[config.mk]
export PLATFORM = asap7
export DESIGN_NAME = regfile_write_arbiter_flat
export DESIGN_NICKNAME = d
export VERILOG_FILES = /design/src/rtl/regfile_ctrl_pkg.sv /design/src/rtl/regfile_write_arbiter_if.sv /design/src/rtl/rr_arbiter.sv /design/src/rtl/regfile_write_arbiter.sv /design/src/flat_wrapper.sv
export SDC_FILE = /design/constraint.sdc
export NUM_CORES = 1
export LEC_CHECK = 0
export BUFFER_PORTS_ARGS = -buffer_cell BUFx2_ASAP7_75t_R
export CELL_PAD_IN_SITES_DETAIL_PLACEMENT = 0
export CELL_PAD_IN_SITES_GLOBAL_PLACEMENT = 1
export CORE_ASPECT_RATIO = 2
export CORE_MARGIN = 1.2
export CORE_UTILIZATION = 38
export CORNER = BC
export DETAILED_ROUTE_END_ITERATION = 10
export MAX_ROUTING_LAYER = M5
export PLACE_DENSITY_LB_ADDON = 0.12
export SYNTH_ARGS = -nofsm -noshare
export SYNTH_HDL_FRONTEND = slang
export SYNTH_SLANG_ARGS = --single-unit
[constraint.sdc]
# times in ps, capacitances in fF
create_clock -name clk -period 200 [get_ports clk]
set_clock_uncertainty 5 [all_clocks]
set_input_delay 10 -clock clk [delete_from_list [all_inputs] [get_ports clk]]
set_output_delay 10 -clock clk [all_outputs]
set_load 1 [all_outputs]
[src/rtl/regfile_ctrl_pkg.sv]
// Shared constants and types for the register-file write arbiter.
package regfile_ctrl_pkg;

   localparam int ADDR_W   = 5;
   localparam int DATA_W   = 32;
   localparam int NUM_REGS = 32;

   // INIT clears the register file, RUN arbitrates requester writes.
   typedef enum logic {
      INIT = 1'b0,
      RUN  = 1'b1
   } state_e;

endpackage

[src/rtl/regfile_write_arbiter_if.sv]
// Requester bus and register-file write port of the write arbiter.
//
// Handshake: each requester raises req_valid[i] with req_addr/req_data
// slice i and holds all three stable until req_ready[i] is seen high.
// A write transfers on a rising clk edge where req_valid[i] and
// req_ready[i] are both high; req_ready is one-hot or zero.
interface regfile_write_arbiter_if #(
   parameter int NREQ   = 2,
   parameter int ADDR_W = regfile_ctrl_pkg::ADDR_W,
   parameter int DATA_W = regfile_ctrl_pkg::DATA_W
);

   logic [NREQ-1:0]        req_valid;
   logic [NREQ-1:0]        req_ready;
   logic [NREQ*ADDR_W-1:0] req_addr;
   logic [NREQ*DATA_W-1:0] req_data;
   logic                   rf_we;
   logic [ADDR_W-1:0]      rf_waddr;
   logic [DATA_W-1:0]      rf_wdata;
   logic [1:0]             gnt_id;
   logic                   init_done;

   // Requester side (also the register-file observer)
   modport master (
      output req_valid, req_addr, req_data,
      input  req_ready, rf_we, rf_waddr, rf_wdata, gnt_id, init_done
   );

   // Arbiter side
   modport slave (
      input  req_valid, req_addr, req_data,
      output req_ready, rf_we, rf_waddr, rf_wdata, gnt_id, init_done
   );

endinterface

[src/rtl/rr_arbiter.sv]
// Combinational round-robin picker: first asserted request at or above
// ptr_i, wrapping at NREQ. Produces a one-hot grant and its index.
module rr_arbiter #(
   parameter int NREQ = 2
) (
   input  logic [NREQ-1:0] req_i,
   input  logic [1:0]      ptr_i,
   output logic [NREQ-1:0] gnt_o,
   output logic [1:0]      win_o,
   output logic            any_o
);

   // Scan from the pointer upward; the first hit wins
   always_comb begin
      int idx;
      idx   = 0;
      gnt_o = '0;
      win_o = '0;
      any_o = 1'b0;
      for (int off = 0; off < NREQ; off++) begin
         idx = int'(ptr_i) + off;
         if (idx >= NREQ) idx = idx - NREQ;
         if (!any_o && req_i[idx]) begin
            any_o      = 1'b1;
            gnt_o[idx] = 1'b1;
            win_o      = 2'(idx);
         end
      end
   end

endmodule

[src/rtl/regfile_write_arbiter.sv]
// Register-file write arbiter: clears all registers after reset (INIT),
// then grants one requester write per cycle by round-robin (RUN).
// Writes reach the register file one cycle after their handshake.
// Optional macro REGFILE_WR_ZERO_FILTER_EN: RUN writes to address 0 are
// accepted but not issued to the register file (INIT still clears it).
// NREQ legal range is 2..4 (gnt_id is 2 bits wide).
module regfile_write_arbiter #(
   parameter int NREQ   = 2,
   parameter int ADDR_W = regfile_ctrl_pkg::ADDR_W,
   parameter int DATA_W = regfile_ctrl_pkg::DATA_W
) (
   input  logic                     clk,
   input  logic                     reset,
   regfile_write_arbiter_if.slave   bus,
   output regfile_ctrl_pkg::state_e state_o
);

   import regfile_ctrl_pkg::*;

   // One extra bit so the counter can reach NUM_REGS and mark the end
   localparam int CNT_W = $clog2(NUM_REGS) + 1;

   state_e             state_q;
   logic [CNT_W-1:0]   cnt_q;
   logic [1:0]         ptr_q;
   logic [1:0]         ptr_d;
   logic               rf_we_q;
   logic [ADDR_W-1:0]  rf_waddr_q;
   logic [DATA_W-1:0]  rf_wdata_q;
   logic [1:0]         gnt_id_q;
   logic               init_done_q;

   logic [NREQ-1:0]    gnt;
   logic [1:0]         win;
   logic               any;
   logic [NREQ-1:0]    req_ready;
   logic               xfer;
   logic               issue;
   logic [ADDR_W-1:0]  win_addr;
   logic [DATA_W-1:0]  win_data;

   rr_arbiter #(.NREQ(NREQ)) u_rr (
      .req_i (bus.req_valid),
      .ptr_i (ptr_q),
      .gnt_o (gnt),
      .win_o (win),
      .any_o (any)
   );

   // Ready is offered only in RUN, directly from the arbiter grant
   always_comb begin
      req_ready = '0;
      if (state_q == RUN) req_ready = gnt;
   end

   assign xfer = (state_q == RUN) && any;

   // Select the winning requester's address and data slice
   always_comb begin
      win_addr = '0;
      win_data = '0;
      for (int i = 0; i < NREQ; i++) begin
         if (gnt[i]) begin
            win_addr = bus.req_addr[i*ADDR_W +: ADDR_W];
            win_data = bus.req_data[i*DATA_W +: DATA_W];
         end
      end
   end

`ifdef REGFILE_WR_ZERO_FILTER_EN
   assign issue = xfer && (win_addr != '0);
`else
   assign issue = xfer;
`endif

   // Pointer moves to the requester just after the winner
   always_comb begin
      ptr_d = win + 2'd1;
      if (int'(win) == NREQ - 1) ptr_d = '0;
   end

   // FSM, clear counter, pointer and registered write port
   always_ff @(posedge clk or negedge reset) begin
      if (!reset) begin
         state_q     <= INIT;
         cnt_q       <= '0;
         ptr_q       <= '0;
         rf_we_q     <= 1'b0;
         rf_waddr_q  <= '0;
         rf_wdata_q  <= '0;
         gnt_id_q    <= '0;
         init_done_q <= 1'b0;
      end else begin
         case (state_q)
            INIT: begin
               if (cnt_q == CNT_W'(NUM_REGS)) begin
                  state_q     <= RUN;
                  init_done_q <= 1'b1;
                  rf_we_q     <= 1'b0;
               end else begin
                  rf_we_q    <= 1'b1;
                  rf_waddr_q <= ADDR_W'(cnt_q);
                  rf_wdata_q <= '0;
                  gnt_id_q   <= '0;
                  cnt_q      <= cnt_q + 1'b1;
               end
            end
            RUN: begin
               rf_we_q <= 1'b0;
               if (xfer) ptr_q <= ptr_d;
               if (issue) begin
                  rf_we_q    <= 1'b1;
                  rf_waddr_q <= win_addr;
                  rf_wdata_q <= win_data;
                  gnt_id_q   <= win;
               end
            end
            default: state_q <= INIT;
         endcase
      end
   end

   assign bus.req_ready = req_ready;
   assign bus.rf_we     = rf_we_q;
   assign bus.rf_waddr  = rf_waddr_q;
   assign bus.rf_wdata  = rf_wdata_q;
   assign bus.gnt_id    = gnt_id_q;
   assign bus.init_done = init_done_q;
   assign state_o       = state_q;

endmodule

[src/flat_wrapper.sv]
// flat-port wrapper written by rule: the top's interface ports become plain ports
module regfile_write_arbiter_flat import regfile_ctrl_pkg::*;
#(
   parameter int NREQ   = 2,
   parameter int ADDR_W = regfile_ctrl_pkg::ADDR_W,
   parameter int DATA_W = regfile_ctrl_pkg::DATA_W
)
  (clk, reset, state_o, bus_req_valid, bus_req_addr, bus_req_data, bus_req_ready, bus_rf_we, bus_rf_waddr, bus_rf_wdata, bus_gnt_id, bus_init_done);
  regfile_write_arbiter_if #(.NREQ(NREQ), .ADDR_W(ADDR_W), .DATA_W(DATA_W)) bus_i ();
  input  logic clk;
  input  logic reset;
  output regfile_ctrl_pkg::state_e state_o;
  input wire logic [$bits(bus_i.req_valid)-1:0] bus_req_valid;
  input wire logic [$bits(bus_i.req_addr)-1:0] bus_req_addr;
  input wire logic [$bits(bus_i.req_data)-1:0] bus_req_data;
  output wire logic [$bits(bus_i.req_ready)-1:0] bus_req_ready;
  output wire logic [$bits(bus_i.rf_we)-1:0] bus_rf_we;
  output wire logic [$bits(bus_i.rf_waddr)-1:0] bus_rf_waddr;
  output wire logic [$bits(bus_i.rf_wdata)-1:0] bus_rf_wdata;
  output wire logic [$bits(bus_i.gnt_id)-1:0] bus_gnt_id;
  output wire logic [$bits(bus_i.init_done)-1:0] bus_init_done;
  assign bus_i.req_valid = bus_req_valid;
  assign bus_i.req_addr = bus_req_addr;
  assign bus_i.req_data = bus_req_data;
  assign bus_req_ready = bus_i.req_ready;
  assign bus_rf_we = bus_i.rf_we;
  assign bus_rf_waddr = bus_i.rf_waddr;
  assign bus_rf_wdata = bus_i.rf_wdata;
  assign bus_gnt_id = bus_i.gnt_id;
  assign bus_init_done = bus_i.init_done;
  regfile_write_arbiter #(.NREQ(NREQ), .ADDR_W(ADDR_W), .DATA_W(DATA_W)) u_core (.clk(clk), .reset(reset), .bus(bus_i), .state_o(state_o));
endmodule
==> flow_summary.yaml, run 1 <==
routing:
  drtAntennaViolNets: 0
  wl_m3_um: 593
  via_per_inst: 5.53
  finalWirelength_um: 1110
  wl_m4_um: 82
  wl_m2_um: 353
  drt-pass1-iter-count: 4
  num_vias: 3570
  first_iter_violations: 79
  avgRoutedWirePerCell_um: 1.72
  drc: 0
timing:
  rsz0062_at_grt: "false"
  slew_viol_final: 0
  hold_violations: 0
  setup_tns_ps: 0
  layout_min_cycle_time_ps: 194
  max_freq_ghz: 5.16
  period_share_pct: 96.9
  setup_viol: 0
  tightest_slew_ps: 71.8
  slew_headroom_pct: 77.6
cells_and_area:
  nFillCells: 530
  syn_to_final_growth_pct: 69.1
  drive_gt1_share_pct: 61.7
  nets: 623
  fin_util_pct: 66.6
  num_antenna_cells: 0
logic_synthesis:
  synth-seq-cells: 50
  avgSynthCellArea_um2: 0.167
  synth_ff_type: "DFFASRHQNx1"
  synth_warnings: 1
  netlist_area_um2: 36.5
  synthArstFlopShare_pct: 100
  yosysSeqAreaShare_pct: 52.0
  syn_inst: 219
  ys_types: 30
worst_setup_path:
  cp_max_fo: 14
  cp_common_cell: "BUFx6f"
  path_cells: "INVx4 -> BUFx6f -> AND3x4 -> BUFx6f -> BUFx2"
  worstSetupPathType: "reg -> out"
  start_kind: "flop"
  cp_data_arrival_time_ps: 179
  critPathCaptureType: "output pin"
  critPathMaxStageDelay_ps: 52
  crit_required_ps: 185
  crit_path_top_delay_cell: "DFFASRHQNx1"
clocking:
  htree_levels: 2
  cts_max_path_buffers: 2
  clockRootBuffer: "BUFx4"
  cts_tree: "built"
  cts_buffers: 5
  clk_pin_slew_ps: 20
  cts.sinks: 50
  clock_latency_ps: 44
floorplanning:
  row_count: 50
  fp.coreArea_um2: 92.6
  ios: 122
  dieArea_um2: 152
  die_h_um: 16.3
  initial_core_util_pct: 39.4
  die_w_um: 9.33
power:
  p_int_mw: 0.593
  switchingPower_mw: 0.258
  swShare_pct: 30.3
  power.density_mw_per_mm2: 13800
  vdd_drop_max_mv: 4.61
  p_clk_share_pct: 24.0
  leakagePower_nw: 29.4
  combinationalPowerShare_pct: 35.9
  pwr-share-seq_pct: 40.0
placement:
  hpwl_um: 754
  port_buffers: 121
  finalWeightedCongestion: 0.620
run:
  cap_violations: 0
worst_hold_path:
  hp-class: "in -> reg"
global_route:
  grt_pass1_vias: 3421
  grt_pass1_wl_um: 1660
  grt_overflow: 0
  grt_start_max_net_pins: 33
  grt_usage_pct: 11.3
status:
  run_status: "complete, no violations"
critical path, delay by kind of cell, from the launching register on:
family,cells,cell delay [ps]
buf+inv,4,58
simple gates,1,20
flops,1,52
final cells by class:
type                            instances  area (um2)  area share [%]
Inverter                               49        2.20            3.57
Multi-Input combinational cell        105        13.6            22.0
Tap cell                              100        2.92            4.73
Timing Repair Buffer                  284        21.1            34.2
Clock inverter                          1      0.0729           0.118
Sequential cell                        50        19.0            30.7
Tie cell                               50        2.19            3.55
Clock buffer                            6       0.685            1.11
cell usage after synthesis, types with 2 or more instances:
| library cell | number | area [um2] |
|---|---|---|
| OA31x2 | 5 | 1.09 |
| AO222x2 | 24 | 4.20 |
| AND2x2 | 4 | 0.350 |
| BUFx6f | 8 | 1.17 |
| NOR2x1 | 4 | 0.350 |
| DFFASRHQNx1 | 50 | 19.0 |
| AO21x1 | 17 | 1.49 |
| NAND3x1 | 5 | 0.802 |
| INVx1 | 47 | 2.06 |
| AND4x1 | 5 | 0.510 |
| AND2x4 | 2 | 0.292 |
| XNOR2x1 | 2 | 0.350 |
| BUFx4f | 2 | 0.233 |
| AO32x1 | 9 | 1.05 |
| AND3x1 | 15 | 1.31 |
| AOI21x1 | 3 | 0.350 |
| BUFx3 | 3 | 0.262 |
| XNOR2x2 | 2 | 0.321 |
layout by cell type, fill, tap and decap left out, drive strengths merged, types with 2 or more instances in the layout:
cell type,count
AO222,24
NAND3,5
AO32,9
TIEHI,50
INV,50
NOR2,4
DFFASRHQN,50
OA31,5
AND3,15
XNOR2,4
BUF,290
AOI21,3
AND2,7
AO21,17
AND4,5
OR3,2
metrics by stage:
| step | power (mW) | setup slack, ps | hold slack (ps) | cell area, um2 | std cells |
|---|---|---|---|---|---|
| finish | 0.851 | 6.18 | 1.48 | 61.7 | 645 |
| floorplan | 0.478 | 22.5 | -11.9 | 38.6 | 268 |
| detailed placement | 0.566 | 24.3 | 16.5 | 49.4 | 484 |
| CTS | 0.831 | 3.05 | -16.9 | 58.2 | 600 |
| global route | 0.880 | 1.27 | 0.0965 | 61.7 | 645 |
| global placement | 0.564 | 26.7 | 16.5 | 49.4 | 484 |
sequential cells by signal (all words and copies together) (netlist names):
name,count
u_core.bus.rf_wdata,32
u_core.ptr_q,2
u_core.bus.rf_we,1
u_core.bus.init_done,1
u_core.state_o,1
u_core.bus.rf_waddr,5
u_core.bus.gnt_id,2
u_core.cnt_q,6
cell families after synthesis:
logic type,after synthesis,share of synthesized area [%]
flops,50,52.0
simple gates,40,11.2
buf+inv,64,11.5
compound gates,60,23.4
other cells,1,0.120
xor+xnor,4,1.84
layer usage:
| metal | up-vias | part of all wire (%) | global-route usage, % |
|---|---|---|---|
| M1 | 1380 | - | - |
| M2 | 1897 | 32 | 15.8 |
| M3 | 225 | 53 | 18.8 |
| M4 | 68 | 7.4 | 2.57 |
| M5 | 0 | 7.4 | 5.17 |
| M6 | 0 | 0 | - |
| M7 | - | 0 | - |
path summary, 6_finish.rpt:
| kind | to | startpoint | slack (ps) | depth (start not counted) |
|---|---|---|---|---|
| setup reg to reg | u_core.bus.rf_wdata[30]$_DFFE_PN0P_ | u_core.state_o$_DFF_PN0_ | 8 | 6 |
| hold / removal | u_core.bus.gnt_id[1]$_DFFE_PN0P_ | bus_req_valid[1] | 1 | 4 |
| max in group asynchronous | u_core.state_o$_DFF_PN0_ | reset | 150 | 5 |
| hold reg to reg | u_core.ptr_q[1]$_DFFE_PN0P_ | u_core.ptr_q[1]$_DFFE_PN0P_ | 37 | 1 |
| min in group asynchronous | u_core.bus.rf_wdata[7]$_DFFE_PN0P_ | reset | 11 | 5 |
| setup / recovery | bus_req_ready[1] | u_core.state_o$_DFF_PN0_ | 6 | 5 |
what timing repair did:
action                                  in CTS  in global routing
hold endpoints to repair                    60                 31
endpoints found under the setup margin       2                  2
cloned                                       1                  1
setup buffers                                4                  0
gates resized for setup                      1                  4
hold buffers                               104                 44
power by group through the flow:
stage	clock network, mW	registers, mW	logic [mW]
floorplan	0	0.349	0.130
global placement	0	0.350	0.214
detailed placement	0	0.350	0.216
CTS	0.209	0.341	0.282
global route	0.217	0.342	0.321
finish	0.205	0.341	0.306
(Power assumes the default switching activity.)
==> run 2: changes to the inputs <==
--- a/config.mk
+++ b/config.mk
@@ -9,12 +9,13 @@
 export CELL_PAD_IN_SITES_DETAIL_PLACEMENT = 0
 export CELL_PAD_IN_SITES_GLOBAL_PLACEMENT = 1
 export CORE_ASPECT_RATIO = 2
-export CORE_MARGIN = 1.2
+export CORE_MARGIN = 1
 export CORE_UTILIZATION = 38
 export CORNER = BC
 export DETAILED_ROUTE_END_ITERATION = 10
 export MAX_ROUTING_LAYER = M5
 export PLACE_DENSITY_LB_ADDON = 0.12
+export SKIP_CTS_REPAIR_TIMING = 1
 export SYNTH_ARGS = -nofsm -noshare
 export SYNTH_HDL_FRONTEND = slang
 export SYNTH_SLANG_ARGS = --single-unit
==> run 2 against run 1 <==
- worst setup slack lost 4.9 ps
- the flow now finishes with violations (negative hold slack)
- die area shrank 6.6%
- routed wire length shrank 11%
- critical path type unchanged
- utilization shrank 4.9 points
- non-clock buffer count shrank 49
- sequential cell count is the same
- sequential power is essentially flat
==> flow_summary.yaml, run 2 (synthesized netlist as in run 1, its figures left out) <==
status:
  run_status: "finished, violations left"
  violations: "negative hold slack"
cells_and_area:
  fin_util_pct: 61.7
  final_common_cell: "BUFx2"
  nets: 574
  drive_gt1_share_pct: 57.9
  final_cell_mix: "BUFx2, DFFASRHQNx1, TIEHIx1, INVx1, AO222x2"
  syn_to_final_growth_pct: 59.8
  final_cells: 599
  fin_area_um2: 58.3
  largest_reg_flops: 32
  num_antenna_cells: 0
clocking:
  cts_buffers: 5
  htree_levels: 2
  cts_max_path_buffers: 2
  clk_pin_slew_ps: 22
  clock_latency_ps: 45
  cts_tree: "built"
  clockRootBuffer: "BUFx4"
  cts.sinks: 50
routing:
  avgRoutedWirePerCell_um: 1.65
  drt-pass1-iter-count: 4
  num_vias: 3356
  first_iter_violations: 57
  finalWirelength_um: 989
  drc: 0
  drtAntennaViolNets: 0
  via_per_inst: 5.60
timing:
  setup_tns_ps: 0
  layout_min_cycle_time_ps: 199
  slew_headroom_pct: 67.2
  hold_ws_ps: -23.5
  period_share_pct: 99.3
  hold_violations: 31
  setup_viol: 0
  fin_ws_ps: 1.33
  slew_viol_final: 0
  max_freq_ghz: 5.03
  tightest_slew_ps: 105
worst_setup_path:
  cp_data_arrival_time_ps: 184
  cp_max_fo: 27
  start_kind: "flop"
  path_cells: "NAND2x2 -> AND3x1 -> BUFx6f -> BUFx3"
  critPathCaptureType: "output pin"
  critPathMaxStageDelay_ps: 51
  crit_path_top_delay_cell: "DFFASRHQNx1"
  cp.buffers_inverters: 2
  worstSetupPathType: "reg -> out"
  crit_family: "flip-flops"
  crit_required_ps: 185
run:
  cap_violations: 0
placement:
  dp.cells: 485
  place_ws_ps: 18.9
  port_buffers: 121
  dpl_cell_area_um2: 49.3
  hpwl_um: 655
  finalWeightedCongestion: 0.601
floorplanning:
  fp.coreArea_um2: 94.4
  die_w_um: 8.93
  ios: 122
  row_count: 51
  die_h_um: 15.9
  dieArea_um2: 142
  initial_core_util_pct: 38.6
global_route:
  grt_start_max_net_pins: 33
  grt_pass1_wl_um: 1390
  grt_usage_pct: 10.1
  grt_pass1_vias: 2981
  grt_overflow: 0
worst_hold_path:
  hp-class: "in -> reg"
power:
  total_power_mw: 0.839
  vdd_drop_max_mv: 3.51
  power.density_mw_per_mm2: 14400
  leakagePower_nw: 27.2
## run 2: power by group
group          leakage [nW]  internal, mW  switching [mW]
Combinational          20.8         0.153           0.114
Sequential             5.72         0.327          0.0137
Clock                 0.756         0.102           0.130
Total                  27.2         0.581           0.258
## run 2: layout make-up
type | instances | area (um2)
clock buffers | 6 | 0.744
clock inverters | 2 | 0.190
fillers | 514 | 36.1
inverters | 49 | 2.20
multi-input cells | 105 | 13.6
flip-flops and latches | 50 | 19.0
well taps | 102 | 2.97
tie cells | 50 | 2.19
repair buffers | 235 | 17.5
## run 2: final timing paths
kind	startpoint	to	slack [ps]	depth (start not counted)
hold / removal	bus_req_data[12]	u_core.bus.rf_wdata[12]$_DFFE_PN0P_	-23	2
min in group asynchronous	reset	u_core.bus.rf_wdata[19]$_DFFE_PN0P_	5	5
max in group asynchronous	reset	u_core.bus.rf_wdata[30]$_DFFE_PN0P_	138	5
setup / recovery	u_core.ptr_q[0]$_DFFE_PN0P_	bus_req_ready[1]	1	4
setup reg to reg	u_core.state_o$_DFF_PN0_	u_core.bus.rf_wdata[29]$_DFFE_PN0P_	3	5
hold reg to reg	u_core.ptr_q[1]$_DFFE_PN0P_	u_core.ptr_q[1]$_DFFE_PN0P_	38	1
## run 2: per-layer routing
metal  vias up  wire length (um)  global-route usage (%)
M1        1283                 -                       -
M2        1785               326                    16.6
M3         221               493                    14.9
M4          67                99                    2.97
M5           0                70                    3.83
M6           0                 0                       -
M7           -                 0                       -
## run 2: worst register-to-register path, stage by stage (launching register included)
cell	delay, ps
DFFASRHQNx1	55
INVx4	12
BUFx3	20
AO31x2	23
AND2x4	27
AO222x2	44
==> run 3: changes to the inputs <==
--- a/config.mk
+++ b/config.mk
@@ -13,6 +13,7 @@
 export CORE_UTILIZATION = 38
 export CORNER = BC
 export DETAILED_ROUTE_END_ITERATION = 10
+export GPL_TIMING_DRIVEN = 0
 export MAX_ROUTING_LAYER = M5
 export PLACE_DENSITY_LB_ADDON = 0.12
 export SKIP_CTS_REPAIR_TIMING = 1
==> run 3 against run 2 <==
- the run still ends with negative hold slack unresolved
- worst hold slack improved by 0.95 ps
- design area grew 2.4%
- combinational power grew 5%
- utilization grew 1.5 points
- non-clock buffer count increased by 12
- global-route usage rose by 0.15 points
- register-to-register slack better by 4 ps
- via count is 1.2% higher
- sequential power about the same
- fmax increased by 2.8%
- sequential cell count unchanged
- critical path type is now reg -> reg
- largest cell class is now buffers
- highest routed layer unchanged
==> flow_summary.yaml, run 3 (synthesized netlist as in run 1, its figures left out) <==
timing:
  slew_viol_final: 0
  hold_ws_ps: -22.5
  slew_headroom_pct: 41.0
  hold_violations: 31
  fin_ws_ps: 6.77
  tightest_slew_ps: 189
  layout_min_cycle_time_ps: 193
  max_freq_ghz: 5.18
  period_share_pct: 96.6
  setup_viol: 0
  rsz0062_at_grt: "false"
worst_setup_path:
  reg2reg_slack_ps: 7
  rr_endpoint: "u_core.bus.rf_waddr[1]$_DFFE_PN0P_"
  start_kind: "flop"
  crit_end: "u_core.bus.rf_waddr[1]$_DFFE_PN0P_"
  crit_required_ps: 226
  path_cells: "AND4x1 -> AO31x2 -> AND2x4 -> BUFx6f -> OA31x2"
  critPathMaxStageDelay_ps: 55
  crit_family: "flip-flops"
  crit_start: "u_core.cnt_q[2]$_DFFE_PN0P_"
  crit_path_top_delay_cell: "DFFASRHQNx1"
  r2r-start: "u_core.cnt_q[2]$_DFFE_PN0P_"
  r2r_cells: 5
  cp.depth: 5
  cp.buffers_inverters: 1
  critPathCaptureType: "flop"
  worstSetupPathType: "reg -> reg"
  cp_max_fo: 10
  cp_data_arrival_time_ps: 219
placement:
  place_ws_ps: 10.3
  hpwl_um: 684
  port_buffers: 120
  finalWeightedCongestion: 0.594
  dp.cells: 490
clocking:
  clockRootBuffer: "BUFx4"
  cts_buffers: 5
  cts_max_path_buffers: 2
  htree_levels: 2
  cts.sinks: 50
  clock_latency_ps: 44
  cts_tree: "built"
  clk_pin_slew_ps: 21
cells_and_area:
  final_common_cell: "BUFx2"
  num_antenna_cells: 0
  drive_gt1_share_pct: 58.9
  ff_latch_area_um2: 19.0
  syn_to_final_growth_pct: 63.7
  nets: 585
  nFillCells: 518
  largest_reg_flops: 32
  multi_input_area_um2: 13.4
  fin_util_pct: 63.2
  final_cells: 610
  final_cell_mix: "BUFx2, DFFASRHQNx1, TIEHIx1, INVx1, AO222x2"
floorplanning:
  initial_core_util_pct: 38.6
  ios: 122
  die_h_um: 15.9
  fp.coreArea_um2: 94.4
  dieArea_um2: 142
  die_w_um: 8.93
  row_count: 51
global_route:
  grt_pass1_wl_um: 1410
  grt_pass1_vias: 3018
  grt_start_max_net_pins: 51
  grt_usage_pct: 10.3
  grt_overflow: 0
routing:
  num_vias: 3397
  first_iter_violations: 75
  avgRoutedWirePerCell_um: 1.61
  finalWirelength_um: 982
  drc: 0
  drt-pass1-iter-count: 4
  drtAntennaViolNets: 0
  via_per_inst: 5.57
power:
  switchingPower_mw: 0.251
  p_clk_share_pct: 27.9
  pwr-share-seq_pct: 39.6
  p_int_mw: 0.609
  total_power_mw: 0.861
  power.density_mw_per_mm2: 14400
  leakagePower_nw: 28.5
  swShare_pct: 29.2
  combinationalPowerShare_pct: 32.5
  vdd_drop_max_mv: 4.13
status:
  violations: "negative hold slack"
  run_status: "finished, violations left"
worst_hold_path:
  hp-class: "in -> reg"
run:
  cap_violations: 0
run 3: layout make-up:
type | instances | share of cell area (%)
clock buffer | 7 | 1.54
inverter | 49 | 3.69
tap | 102 | 4.98
sequential | 50 | 31.7
buffer | 13 | 2.91
timing repair buffer | 234 | 28.9
tie | 50 | 3.66
multi-input combinational | 104 | 22.5
clock inverter | 1 | 0.147
run 3: power by group through the flow:
stage               sequential [mW]  combinational [mW]  clock, mW
global placement              0.350               0.221          0
finish                        0.341               0.280      0.240
CTS                           0.342               0.223      0.244
floorplan                     0.349               0.130          0
detailed placement            0.351               0.222          0
global route                  0.343               0.293      0.257
run 3: worst min path at each step:
| stage | start | end | slack (ps) | depth (start not counted) |
|---|---|---|---|---|
| 6_report | bus_req_data[13] | u_core.bus.rf_wdata[13]$_DFFE_PN0P_ | -23 | 2 |
| 5_1_grt | bus_req_data[28] | u_core.bus.rf_wdata[28]$_DFFE_PN0P_ | -25 | 2 |
| 4_1_cts | bus_req_data[47] | u_core.bus.rf_wdata[15]$_DFFE_PN0P_ | -24 | 2 |
| 3_5_place_dp | bus_req_data[45] | u_core.bus.rf_wdata[13]$_DFFE_PN0P_ | 25 | 2 |
| 3_3_place_gp | bus_req_data[56] | u_core.bus.rf_wdata[24]$_DFFE_PN0P_ | 25 | 2 |
| 2_1_floorplan | reset | u_core.bus.gnt_id[0]$_DFFE_PN0P_ | -12 | 0 |
run 3: metal layers:
| layer | global-route usage (%) | up-vias | routed length, um |
|---|---|---|---|
| M1 | - | 1305 | - |
| M2 | 16.7 | 1803 | 320 |
| M3 | 15.5 | 228 | 498 |
| M4 | 2.91 | 61 | 99 |
| M5 | 3.59 | 0 | 64 |
| M6 | - | 0 | 0 |
| M7 | - | - | 0 |
run 3: worst register-to-register path, delay by kind of cell, from the launching register on:
family,cells,stage delay [ps]
compound gates,2,50
buf+inv,1,18
flops,1,55
simple gates,2,53
run 3: per-stage QoR:
| step | TNS [ps] | cell area [um2] | hold slack [ps] |
|---|---|---|---|
| final | 0 | 59.7 | -22.5 |
| after detailed placement | 0 | 50.3 | 25.2 |
| after CTS | -33.1 | 51.4 | -24.2 |
| after global placement | 0 | 50.3 | 24.9 |
| after floorplan | 0 | 38.6 | -11.9 |
| after global routing | 0 | 59.7 | -25.0 |
